===== src/rtl/muldiv_pkg.sv =====
// Shared encodings for the iterative multiply/divide unit.
// Op codes follow the core's HI/LO instruction group; states follow the
// IDLE -> PREP -> RUN -> FIX -> DONE sequence of muldiv_unit.
package muldiv_pkg;

  localparam logic [1:0] OP_MULT  = 2'b00;
  localparam logic [1:0] OP_MULTU = 2'b01;
  localparam logic [1:0] OP_DIV   = 2'b10;
  localparam logic [1:0] OP_DIVU  = 2'b11;

  localparam logic MODE_MUL = 1'b0;
  localparam logic MODE_DIV = 1'b1;

  typedef enum logic [2:0] {
    ST_IDLE = 3'd0,
    ST_PREP = 3'd1,
    ST_RUN  = 3'd2,
    ST_FIX  = 3'd3,
    ST_DONE = 3'd4
  } state_e;

  // Even op codes are the signed variants.
  function automatic logic op_is_signed(input logic [1:0] op_v);
    return ~op_v[0];
  endfunction

  // Upper op bit selects divide.
  function automatic logic op_is_div(input logic [1:0] op_v);
    return op_v[1];
  endfunction

endpackage


===== src/rtl/muldiv_step.sv =====
// One iteration of the shared multiply/divide datapath.
// Multiply: radix-2 shift-add; acc holds {partial product, remaining multiplier}.
// Divide: restoring step; acc holds {partial remainder, remaining dividend}.
// In divide mode bit 0 of acc_o is left clear; the caller merges qbit_o there.
module muldiv_step
  import muldiv_pkg::*;
#(
  parameter int WIDTH = 32
) (
  input  logic [2*WIDTH-1:0] acc_i,
  input  logic [WIDTH-1:0]   opnd_i,
  input  logic               mode_i,
  output logic [2*WIDTH-1:0] acc_o,
  output logic               qbit_o
);

  logic [WIDTH:0] sum_s;
  logic [WIDTH:0] rem_sh_s;
  logic [WIDTH:0] diff_s;

  // Single shift-add or trial-subtract step selected by mode.
  always_comb begin
    sum_s    = {(WIDTH+1){1'b0}};
    rem_sh_s = {(WIDTH+1){1'b0}};
    diff_s   = {(WIDTH+1){1'b0}};
    qbit_o   = 1'b0;
    acc_o    = acc_i;
    if (mode_i == MODE_MUL) begin
      sum_s = {1'b0, acc_i[2*WIDTH-1:WIDTH]}
            + (acc_i[0] ? {1'b0, opnd_i} : {(WIDTH+1){1'b0}});
      acc_o = {sum_s, acc_i[WIDTH-1:1]};
    end else begin
      // Remainder shifted left with the next dividend bit; the extra top bit
      // keeps the trial subtraction exact for divisors with the MSB set.
      rem_sh_s = acc_i[2*WIDTH-1:WIDTH-1];
      diff_s   = rem_sh_s - {1'b0, opnd_i};
      qbit_o   = ~diff_s[WIDTH];
      acc_o    = {(qbit_o ? diff_s[WIDTH-1:0] : rem_sh_s[WIDTH-1:0]),
                  acc_i[WIDTH-2:0], 1'b0};
    end
  end

endmodule


===== src/rtl/muldiv_unit.sv =====
// Iterative HI/LO multiply/divide unit (MULT/MULTU/DIV/DIVU), any even WIDTH >= 4.
// Fixed latency of WIDTH+3 cycles from the accepting edge to done.
// Optional feature macro: MULDIV_FAST_ZERO_EN -- zero multiplies and divides
// by zero skip RUN/FIX and finish two cycles after start.
module muldiv_unit
  import muldiv_pkg::*;
#(
  parameter int WIDTH = 32
) (
  input  logic             CLK,
  input  logic             RST_N,
  input  logic             start,
  input  logic [1:0]       op,
  input  logic [WIDTH-1:0] a,
  input  logic [WIDTH-1:0] b,
  output logic             busy,
  output logic             done,
  output logic [WIDTH-1:0] hi,
  output logic [WIDTH-1:0] lo,
  output logic             div_zero
);

  localparam int CNT_W = $clog2(WIDTH) + 1;
  localparam logic [CNT_W-1:0] CNT_LAST = CNT_W'(WIDTH - 1);

  state_e               state_q;
  logic [1:0]           op_q;
  logic [WIDTH-1:0]     a_q;
  logic [WIDTH-1:0]     b_q;
  logic [2*WIDTH-1:0]   acc_q;
  logic [WIDTH-1:0]     opnd_q;
  logic                 neg_lo_q;
  logic                 neg_hi_q;
  logic                 dz_q;
  logic [CNT_W-1:0]     cnt_q;
  logic [WIDTH-1:0]     hi_q;
  logic [WIDTH-1:0]     lo_q;
  logic                 div_zero_q;
  logic                 busy_q;
  logic                 done_q;

  logic                 mode_s;
  logic [2*WIDTH-1:0]   step_acc_s;
  logic                 step_qbit_s;
  logic [2*WIDTH-1:0]   acc_d;

  logic                 sgn_s;
  logic                 div_s;
  logic [WIDTH-1:0]     abs_a_s;
  logic [WIDTH-1:0]     abs_b_s;
  logic [2*WIDTH-1:0]   prep_acc_s;
  logic [WIDTH-1:0]     prep_opnd_s;
  logic                 prep_neg_lo_s;
  logic                 prep_neg_hi_s;
  logic                 prep_dz_s;
  logic [2*WIDTH-1:0]   prod_s;
  logic [WIDTH-1:0]     fix_hi_s;
  logic [WIDTH-1:0]     fix_lo_s;

  assign busy     = busy_q;
  assign done     = done_q;
  assign hi       = hi_q;
  assign lo       = lo_q;
  assign div_zero = div_zero_q;

  assign mode_s = op_is_div(op_q) ? MODE_DIV : MODE_MUL;

  muldiv_step #(.WIDTH(WIDTH)) u_step (
    .acc_i  (acc_q),
    .opnd_i (opnd_q),
    .mode_i (mode_s),
    .acc_o  (step_acc_s),
    .qbit_o (step_qbit_s)
  );

  // Quotient bit enters at the bottom; it is always 0 in multiply mode.
  assign acc_d = {step_acc_s[2*WIDTH-1:1], step_acc_s[0] | step_qbit_s};

  // Operand magnitudes, result signs and initial accumulator for PREP.
  always_comb begin
    sgn_s         = op_is_signed(op_q);
    div_s         = op_is_div(op_q);
    abs_a_s       = (sgn_s && a_q[WIDTH-1]) ? -a_q : a_q;
    abs_b_s       = (sgn_s && b_q[WIDTH-1]) ? -b_q : b_q;
    prep_neg_lo_s = sgn_s & (a_q[WIDTH-1] ^ b_q[WIDTH-1]);
    prep_dz_s     = div_s & (b_q == {WIDTH{1'b0}});
    if (div_s) begin
      prep_acc_s    = {{WIDTH{1'b0}}, abs_a_s};
      prep_opnd_s   = abs_b_s;
      prep_neg_hi_s = sgn_s & a_q[WIDTH-1];
    end else begin
      prep_acc_s    = {{WIDTH{1'b0}}, abs_b_s};
      prep_opnd_s   = abs_a_s;
      prep_neg_hi_s = prep_neg_lo_s;
    end
  end

  // Sign correction and divide-by-zero substitution applied in FIX.
  always_comb begin
    prod_s = neg_lo_q ? -acc_q : acc_q;
    if (dz_q) begin
      fix_hi_s = a_q;
      fix_lo_s = {WIDTH{1'b1}};
    end else if (op_is_div(op_q)) begin
      fix_hi_s = neg_hi_q ? -acc_q[2*WIDTH-1:WIDTH] : acc_q[2*WIDTH-1:WIDTH];
      fix_lo_s = neg_lo_q ? -acc_q[WIDTH-1:0] : acc_q[WIDTH-1:0];
    end else begin
      fix_hi_s = prod_s[2*WIDTH-1:WIDTH];
      fix_lo_s = prod_s[WIDTH-1:0];
    end
  end

`ifdef MULDIV_FAST_ZERO_EN
  logic             fast_zero_s;
  logic [WIDTH-1:0] fast_hi_s;
  logic [WIDTH-1:0] fast_lo_s;

  // Early-exit detection: trivially-zero multiply or any divide by zero.
  always_comb begin
    if (op_is_div(op_q)) begin
      fast_zero_s = prep_dz_s;
    end else begin
      fast_zero_s = (a_q == {WIDTH{1'b0}}) || (b_q == {WIDTH{1'b0}});
    end
    if (prep_dz_s) begin
      fast_hi_s = a_q;
      fast_lo_s = {WIDTH{1'b1}};
    end else begin
      fast_hi_s = {WIDTH{1'b0}};
      fast_lo_s = {WIDTH{1'b0}};
    end
  end
`endif

  // Control FSM with iteration counter and registered result/status outputs.
  always_ff @(posedge CLK or negedge RST_N) begin
    if (!RST_N) begin
      state_q    <= ST_IDLE;
      op_q       <= 2'b00;
      a_q        <= {WIDTH{1'b0}};
      b_q        <= {WIDTH{1'b0}};
      acc_q      <= {(2*WIDTH){1'b0}};
      opnd_q     <= {WIDTH{1'b0}};
      neg_lo_q   <= 1'b0;
      neg_hi_q   <= 1'b0;
      dz_q       <= 1'b0;
      cnt_q      <= {CNT_W{1'b0}};
      hi_q       <= {WIDTH{1'b0}};
      lo_q       <= {WIDTH{1'b0}};
      div_zero_q <= 1'b0;
      busy_q     <= 1'b0;
      done_q     <= 1'b0;
    end else begin
      case (state_q)
        ST_IDLE: begin
          if (start) begin
            op_q    <= op;
            a_q     <= a;
            b_q     <= b;
            busy_q  <= 1'b1;
            state_q <= ST_PREP;
          end else begin
            state_q <= ST_IDLE;
          end
        end
        ST_PREP: begin
          acc_q    <= prep_acc_s;
          opnd_q   <= prep_opnd_s;
          neg_lo_q <= prep_neg_lo_s;
          neg_hi_q <= prep_neg_hi_s;
          dz_q     <= prep_dz_s;
          cnt_q    <= {CNT_W{1'b0}};
`ifdef MULDIV_FAST_ZERO_EN
          if (fast_zero_s) begin
            hi_q       <= fast_hi_s;
            lo_q       <= fast_lo_s;
            div_zero_q <= prep_dz_s;
            busy_q     <= 1'b0;
            done_q     <= 1'b1;
            state_q    <= ST_DONE;
          end else begin
            state_q <= ST_RUN;
          end
`else
          state_q <= ST_RUN;
`endif
        end
        ST_RUN: begin
          acc_q <= acc_d;
          cnt_q <= cnt_q + {{(CNT_W-1){1'b0}}, 1'b1};
          if (cnt_q == CNT_LAST) begin
            state_q <= ST_FIX;
          end else begin
            state_q <= ST_RUN;
          end
        end
        ST_FIX: begin
          hi_q       <= fix_hi_s;
          lo_q       <= fix_lo_s;
          div_zero_q <= dz_q;
          busy_q     <= 1'b0;
          done_q     <= 1'b1;
          state_q    <= ST_DONE;
        end
        ST_DONE: begin
          done_q <= 1'b0;
          if (start) begin
            op_q    <= op;
            a_q     <= a;
            b_q     <= b;
            busy_q  <= 1'b1;
            state_q <= ST_PREP;
          end else begin
            state_q <= ST_IDLE;
          end
        end
        default: begin
          busy_q  <= 1'b0;
          done_q  <= 1'b0;
          state_q <= ST_IDLE;
        end
      endcase
    end
  end

endmodule


===== config.mk =====
export PLATFORM = ihp-sg13g2
export DESIGN_NAME = muldiv_unit
export DESIGN_NICKNAME = d
export VERILOG_FILES = /design/src/rtl/muldiv_pkg.sv /design/src/rtl/muldiv_step.sv /design/src/rtl/muldiv_unit.sv
export SDC_FILE = /design/constraint.sdc
export NUM_CORES = 1
export LEC_CHECK = 0
export ABC_AREA = 1
export BUFFER_PORTS_ARGS = -buffer_cell sg13g2_buf_2
export CAP_MARGIN = 10
export CORE_MARGIN = 22
export CORE_UTILIZATION = 36
export DETAILED_ROUTE_END_ITERATION = 6
export GPL_TIMING_DRIVEN = 0
export HOLD_SLACK_MARGIN = 0.06
export PLACE_DENSITY = 0.54
export SLEW_MARGIN = 40
export SYNTH_ARGS = -nofsm -noshare
export SYNTH_HDL_FRONTEND = slang
export SYNTH_SLANG_ARGS = --single-unit

===== constraint.sdc =====
create_clock -name CLK -period 3.7 [get_ports CLK]
set_input_delay 0.74 -clock CLK [delete_from_list [all_inputs] [get_ports CLK]]
set_output_delay 0.74 -clock CLK [all_outputs]
set_load 0.01 [all_outputs]

==> run summary, run 1 <==
Origin of the worst setup path: acc_q[35]
H-tree depth: 3
P_leak: 3090 nW
Place WS: -0.968 ns
Die area: 0.113 mm2
CP max stage delay: 0.18 ns
Most common cell after layout, fill and taps aside: buf_1
Status: finished, violations left
Commonest cells after routing, fill and taps aside: buf_1 (709), nand2_1 (423), dfrbpq_1 (235)
CP bufs+invs: 44
Mapped Cells: 2,306
RD Place Congestion: 0.528
Final Cycle Share: 118%
Worst-path fanout max: 8
Largest net degree at the start of global routing: 9
Synth Net Count: 2,375
Router iterations before antenna repair: 5
Initial Util: 36.1%
CTS max path bufs: 3
VDD IR max: 11.1 mV
Critical Path Source Type: register
Chip Width: 336 um
Slew margin rel.: 82.5%
Worst slew pin tran: 0.439 ns
Synthesized flop and latch total: 241
Power Total: 18.3 mW
Critical path arrival: 4.53 ns
Max-fanout violation count: 0
Grt ovf: 0
Clock Latency Late Sink: 0.27 ns
Initial antenna violation count: 0
Origin of the critical flop-to-flop path: acc_q[35]
Final worst setup slack: -0.680 ns
CP required: 3.85 ns
Vias per inst: 6.21
Cts-stage hold buffer count: 0
TAP cells: 0
Crit-path most repeated cell: buf_1
IO Port Bufs: 135
# setup viols final: 63
Sink Count: 241
Crit-path slowest cell: buf_1
Class of the worst hold path: register to register
Core area: 0.0849 mm2
Number of global-route vias before repair: 18,445
F_max: 0.228 GHz
Fin. max-slew vios: 0
Final #Nets: 3,180
Fillers: 5,210
Layout cell share with drive strength beyond 1: 15.6%
Mean routed wirelength per cell: 33.6 um
Routed wire length: 104,000 um
Worst-path clk slew: 0.02 ns
Mapped Area: 0.0307 mm2
Iter 0 DRT Violations: 1,395
CTS Buf Count: 40
Avg Inst Size Synth: 13.3 um2
Post-detail-place hpwl: 77,200 um
Area growth, synth to finish: 27.6%
Top delay family on crit path: buffers and inverters
Routed Antenna Nets: 0
# IOs: 136
Total Routing Usage GR: 11.7%
Antenna diodes: 0
Clock skew: 0.0156 ns
Failing checks: negative setup slack
CP endpoint kind: register
DR vias: 19,336
Synthesis Warnings: 1
Hold Vio Cnt, Final: 0
First-pass GRT wire length: 146,000 um
Root buf cell: buf_16
Row count: 77
RSZ-0062 raised after global routing: true
Die Height: 336 um
Min cycle time layout: 4.38 ns
Hold slack final: 0.281 ns
Post-synthesis sequential area ratio: 38.5%
CTS tree: done
WS Path Type: register to register
Residual DRC: 0
Number of distinct library cells after synthesis: 33
Worst hold path startpoint: state_q[2]
Max-Cap Viols: 0
Power per Cell Area: 467 mW/mm2
==> worst reg2reg max path, delay by kind of cell (launching register included) <==
| family | cells | stage delay (ns) |
|---|---|---|
| AND/OR/NAND/NOR | 7 | 0.53 |
| flip-flops | 1 | 0.17 |
| XOR/XNOR | 1 | 0.11 |
| buffers and inverters | 44 | 3.43 |
==> sequential cells by signal, indices dropped and copies added (netlist names) <==
register / cells
acc_q: 64
opnd_q: 32
b_q: 32
hi: 32
a_q: 32
done: 1
dz_q: 1
neg_hi_q: 1
cnt_q: 6
busy: 1
lo: 32
op_q: 2
neg_lo_q: 1
div_zero: 1
state_q: 3
==> cell families (layout without fill, tap and decap cells) <==
group,Yosys count,count (layout),share of synthesized area (%)
buffers and inverters,408,1214,10.9
AO/OA/AOI/OAI,463,463,14.5
flip-flops,241,241,38.5
multiplexers,45,45,2.66
XOR/XNOR,126,126,5.96
AND/OR/NAND/NOR,1023,1023,27.4
==> final timing paths <==
check | end | slack, ns | cells after the start
setup reg to reg | acc_q[38] | -0.68 | 52
max in group asynchronous | hi[19] | 1.68 | 6
min in group asynchronous | lo[18] | 1.14 | 3
setup / recovery | acc_q[38] | -0.68 | 52
hold / removal | done | 0.28 | 1
hold reg to reg | done | 0.28 | 1
==> power breakdown <==
part           switching [mW]  internal (mW)
sequential              0.501           5.22
clock                   0.886           1.65
combinational            5.95           4.07
total                    7.34           10.9
==> metrics by stage <==
step	setup TNS, ns	instances	area, um2	util [%]
final	-15.51	3112	39200	46.1
after global routing	-35.45	3112	39200	46.1
after CTS	-0.226	3049	38100	44.9
after detailed placement	-19.13	2600	33100	38.9
after global placement	-85.26	2441	31900	37.6
after floorplan	0	2306	30700	-
==> cells in the mapped netlist <==
cell type	instances	area, um2
nand2_2	41	446
nor2_2	17	185
nor3_1	46	417
nand2b_2	2	29.0
buf_2	32	290
inv_2	28	203
nor2_1	175	1270
xnor2_1	86	1250
nor3_2	7	114
and2_1	11	99.8
nor4_2	4	87.1
buf_16	5	227
dfrbpq_1	241	11800
nand2_1	466	3380
a21oi_1	166	1510
buf_4	20	290
nand2b_1	37	336
a21o_1	8	102
nand3_1	149	1350
buf_8	19	448
xor2_1	40	581
buf_1	115	835
a21oi_2	5	72.6
inv_1	184	1000
o21ai_1	168	1520
mux2_1	45	816
inv_4	5	54.4
a22oi_1	116	1260
and4_1	1	14.5
nand3b_1	14	178
nor4_1	5	54.4
nand4_1	6	65.3
nor2b_1	42	381
==> layer usage <==
metal | track usage (%) | share of wire, % | wire [um]
Metal2 | 26.4 | 45 | 46800
Metal3 | 19.5 | 46 | 47800
Metal4 | 1.79 | 9.3 | 9680
Metal5 | 0 | 0.15 | 153
==> what timing repair did <==
| action | in CTS | in global routing |
|---|---|---|
| setup buffers | 416 | 177 |
| pin swaps | 29 | 62 |
| endpoints found under the setup margin | 51 | 82 |
| gates resized for setup | 51 | 113 |
==> cell type report <==
type | instances | area [um2] | share of cell area (%)
inverters | 217 | 1310 | 3.34
flip-flops and latches | 241 | 11800 | 30.2
repair buffers | 768 | 6250 | 15.9
plain buffers | 186 | 2040 | 5.22
clock buffers | 42 | 1910 | 4.86
clock inverters | 1 | 5.44 | 0.0139
multi-input cells | 1657 | 15800 | 40.4
Power figures use the tool's default switching activity.
==> inputs of run 2 (changes only) <==
- CTS_CLUSTER_DIAMETER: unset -> 60
- clock period: 3.7 -> 4.4 ns (I/O delays scaled with it)
==> run summary, run 2 (synthesis gave the netlist of run 1 again) <==
Status: complete, no violations
P_leak: 3270 nW
Worst-path fanout max: 7
Fin. max-slew vios: 0
VDD IR max: 23.3 mV
Fillers: 5,401
Router iterations before antenna repair: 5
Metal4 Track Usage GR: 0.394%
CP required: 4.55 ns
Crit-path slowest cell: nand3_1
Slew margin rel.: 84.4%
Commonest cells after routing, fill and taps aside: nand2_1 (466), buf_1 (276), dfrbpq_1 (241)
Clock skew: 0.00842 ns
# IOs: 136
Core area: 0.0849 mm2
Clock Latency Late Sink: 0.28 ns
CP endpoint kind: register
WS Path Type: register to register
Post-detail-place hpwl: 77,200 um
Residual DRC: 0
Total Routing Usage GR: 10.6%
RD Place Congestion: 0.528
Power per Cell Area: 407 mW/mm2
Layout cell share with drive strength beyond 1: 14.9%
Root buf cell: buf_16
Multi-input logic area: 0.0155 mm2
Sink Count: 241
CP bufs+invs: 5
Antenna diodes: 0
Crit-path most repeated cell: nor2_2
Metal2 usage: 23.9%
Chip Width: 336 um
Worst slew pin tran: 0.390 ns
Cts-stage hold buffer count: 0
Routed Antenna Nets: 0
Initial Util: 36.1%
DR vias: 17,121
Largest register FFs: 64
Die Height: 336 um
# setup viols final: 0
Final #Nets: 2,730
Iter 0 DRT Violations: 1,142
Die area: 0.113 mm2
Largest net degree at the start of global routing: 9
Hold Vio Cnt, Final: 0
Most common cell after layout, fill and taps aside: nand2_1
Critical path arrival: 4.18 ns
CP max stage delay: 0.23 ns
Critical Path Source Type: register
Class of the worst hold path: register to register
Max-fanout violation count: 0
Mean routed wirelength per cell: 34.8 um
Grt ovf: 0
CTS tree: done
Final Cycle Share: 91.7%
GR peak layer: Metal2
Hold slack final: 0.280 ns
CTS max path bufs: 3
Top delay family on crit path: simple AND/OR/NAND/NOR gates
Worst-path clk slew: 0.02 ns
H-tree depth: 3
Routed wire length: 93,300 um
Metal3 Usage GRT: 18.7%
TAP cells: 0
Area growth, synth to finish: 16.6%
Initial antenna violation count: 0
Row count: 77
CTS Buf Count: 49
Min cycle time layout: 4.03 ns
IO Port Bufs: 135
Place WS: -0.268 ns
Max-Cap Viols: 0
First-pass GRT wire length: 132,000 um
Final TNS setup: 0 ns
Vias per inst: 6.38
Number of global-route vias before repair: 16,695
F_max: 0.248 GHz
FF/Latch Area: 0.0118 mm2
Final worst setup slack: 0.367 ns
Biggest register: acc_q
Power Total: 14.5 mW
-- run 2: changes by cell type in the layout (fill, tap and decap cells not counted), moves of 11 or more --
cell     previous run  this run
buf_1             709       276
nand2_1           423       466
a21oi_2            16         5
nor2_1            158       173
inv_1             177       189
a21oi_1           155       166
nor2_2             34        19
buf_2             184       172
nand2_2            84        41
-- run 2: area by class of cell --
class | instances | share of cell area (%)
Clock inverter | 19 | 0.411
Inverter | 217 | 3.53
Buffer | 191 | 5.85
Clock buffer | 55 | 6.79
Timing Repair Buffer | 304 | 6.97
Sequential cell | 241 | 33.0
Multi-Input combinational cell | 1657 | 43.4
-- run 2: repair_timing --
action / 4_1_cts / 5_1_grt
endpoints found under the setup margin: 9 / 29
setup buffers: 0 / 10
endpoints found under the hold margin: 0 / 0
pin swaps: 0 / 3
gates resized for setup: 2 / 13
-- run 2: metal layers --
layer	routed length, um	vias to the layer above
Metal1	-	8449
Metal2	42700	8051
Metal3	45300	607
Metal4	5120	14
Metal5	185	-
-- run 2: final timing paths --
path	startpoint	end	slack (ns)	cells after the start
hold / removal	state_q[2]	done	0.28	1
hold reg to reg	state_q[2]	done	0.28	1
setup / recovery	acc_q[0]	hi[17]	0.37	41
min in group asynchronous	RST_N	lo[18]	1.27	3
setup reg to reg	acc_q[0]	hi[17]	0.37	41
max in group asynchronous	RST_N	a_q[19]	2.27	6
-- run 2: where the power goes --
group | internal, mW | total (mW) | switching, mW
Sequential | 4.38 | 4.78 | 0.398
Clock | 1.79 | 2.62 | 0.826
Combinational | 2.70 | 7.15 | 4.45
Total | 8.87 | 14.5 | 5.67
-- run 2: through the flow --
step | cell area [um2] | instances | util (%)
after CTS | 35600 | 2674 | 42.0
after global routing | 35800 | 2684 | 42.1
after floorplan | 30700 | 2306 | -
final | 35800 | 2684 | 42.1
after detailed placement | 33100 | 2600 | 38.9
after global placement | 31900 | 2441 | 37.6
==> inputs of run 3 (changes only) <==
- SYNTH_HIERARCHICAL: unset -> 1
==> run summary, run 3 <==
Status: complete, no violations
CP endpoint kind: register
Hold Vio Cnt, Final: 0
P_leak: 3260 nW
Flop pwr share: 35.1%
TAP cells: 0
Top post-synthesis cells by area: dfrbpq_1 (38%), nand2_1 (9.1%), a21oi_1 (7.6%), o21ai_1 (6.7%), nor2_1 (5.6%)
Post-synthesis sequential area ratio: 38.4%
RSZ-0062 raised after global routing: false
Sink Count: 241
Prevailing post-synth register cell: dfrbpq_1
Iter 0 DRT Violations: 1,221
Max-Cap Viols: 0
Synth area leader: dfrbpq_1
Root buf cell: buf_16
Router iterations before antenna repair: 5
Dominant cell by count in the synthesized netlist: nand2_1
Power per Cell Area: 415 mW/mm2
Cts-stage hold buffer count: 0
Clk network pwr share: 16.9%
Crit-path slowest cell: buf_1
Critical path arrival: 3.91 ns
Resize count post-CTS: 0
Largest net degree at the start of global routing: 9
Worst-path fanout max: 8
Routed Antenna Nets: 0
Mapped Cells: 2,398
Number of global-route vias before repair: 17,455
P_int: 8.64 mW
Fin. max-slew vios: 0
Worst-path clk slew: 0.03 ns
Grt ovf: 0
Number of distinct library cells after synthesis: 33
F_max: 0.265 GHz
H-tree depth: 3
Post-synth top area share: 38.4%
Clock Latency Late Sink: 0.27 ns
Area growth, synth to finish: 15.2%
Critical Path Source Type: register
Row count: 77
Final TNS setup: 0 ns
RD Place Congestion: 0.534
Residual DRC: 0
Most common cell after layout, fill and taps aside: nand2_1
Routed wire length: 96,500 um
Core area: 0.0849 mm2
Psw: 6.05 mW
Crit-path most repeated cell: nand2_1
Avg Inst Size Synth: 12.8 um2
Initial antenna violation count: 0
Clock skew: 0.00588 ns
Slew margin rel.: 82.9%
Mean routed wirelength per cell: 35.2 um
First-pass GRT wire length: 137,000 um
Vias per inst: 6.54
IO Port Bufs: 135
Layout cell share with drive strength beyond 1: 10.9%
Post-detail-place hpwl: 81,800 um
Chip Width: 336 um
Synthesized flop and latch total: 241
DR vias: 17,922
Final #Nets: 2,794
Antenna diodes: 0
Class of the worst hold path: register to register
Die Height: 336 um
Commonest cells after routing, fill and taps aside: nand2_1 (384), inv_1 (312), a21oi_1 (256)
CTS Buf Count: 42
List of most frequent post-synthesis cells: nand2_1 (384), inv_1 (309), a21oi_1 (256)
Power Total: 14.7 mW
Min cycle time layout: 3.77 ns
CP required: 4.54 ns
Biggest register: acc_q
Mapped Area: 0.0307 mm2
Switching Fraction: 41.2%
Final Cycle Share: 85.6%
Worst slew pin tran: 0.428 ns
Initial Util: 36.2%
CTS tree: done
R2R Setup Slk: 0.63 ns
Synth Net Count: 2,467
# IOs: 136
Synthesis Warnings: 4
CTS max path bufs: 3
WS Path Type: register to register
Die area: 0.113 mm2
Post-CTS Setup Bufs: 0
VDD IR max: 14.8 mV
Largest register FFs: 64
Max-fanout violation count: 0
Comb power frac: 48.0%
# setup viols final: 0
CP max stage delay: 0.29 ns
Total Routing Usage GR: 10.9%
run 3: path summary, 6_finish.rpt:
check                            from   endpoint  cells past startpoint
min in group asynchronous       RST_N     hi[29]                      3
setup reg to reg            acc_q[33]  acc_q[34]                     43
max in group asynchronous       RST_N      lo[9]                      6
hold / removal             state_q[2]       done                      1
setup / recovery            acc_q[33]  acc_q[34]                     43
hold reg to reg            state_q[2]       done                      1
run 3: stage by stage:
step / cell area (um2) / util, % / std cells / worst slack, ns / hold WS, ns
6_report: 35400 / 41.7 / 2739 / 0.633 / 0.287
3_5_place_dp: 33000 / 38.9 / 2681 / 0.674 / 0.280
5_1_grt: 35400 / 41.7 / 2739 / 0.0910 / 0.304
4_1_cts: 35400 / 41.7 / 2739 / 0.640 / 0.288
3_3_place_gp: 32000 / 37.6 / 2533 / 0.171 / 0.271
2_1_floorplan: 30700 / - / 2398 / 1.64 / 0.252
run 3: metal layers:
layer | wire, um | share of wire (%) | GRT usage (%) | vias to the layer above
Metal2 | 45600 | 47 | 25.7 | 8484
Metal5 | 46 | 0.048 | 0 | -
Metal4 | 7060 | 7.3 | 1.04 | 14
Metal1 | - | - | - | 8739
Metal3 | 43700 | 45 | 17.9 | 685
run 3: cells by family (layout without fill, tap and decap cells):
logic type      Yosys count  after routing  share of synthesized area, %
xor+xnor                117            117                          5.53
compound gates          592            592                          18.2
simple gates            966            966                          25.8
buf+inv                 435            776                          9.34
mux                      47             47                          2.78
flops                   241            241                          38.4
run 3: worst max-delay path, delay by kind of cell (launching register included):
kind	cells	cell delay, ns
simple gates	35	2.39
buf+inv	5	0.78
compound gates	3	0.28
flops	1	0.19
run 3: layout make-up:
class,instances,area [um2]
Fill cell,5478,49500
Multi-Input combinational cell,1722,16100
Sequential cell,241,11800
Clock buffer,53,2340
Timing Repair Buffer,283,2300
Inverter,319,1780
Buffer,116,1090
Clock inverter,5,34.5
run 3: power groups by stage:
stage	Clock (mW)	Combinational (mW)	Sequential (mW)
2_1_floorplan	0	4.51	4.91
3_3_place_gp	0	6.52	5.24
3_5_place_dp	0	6.94	5.20
4_1_cts	2.48	6.98	5.18
5_1_grt	2.56	7.77	5.28
6_report	2.48	7.05	5.16
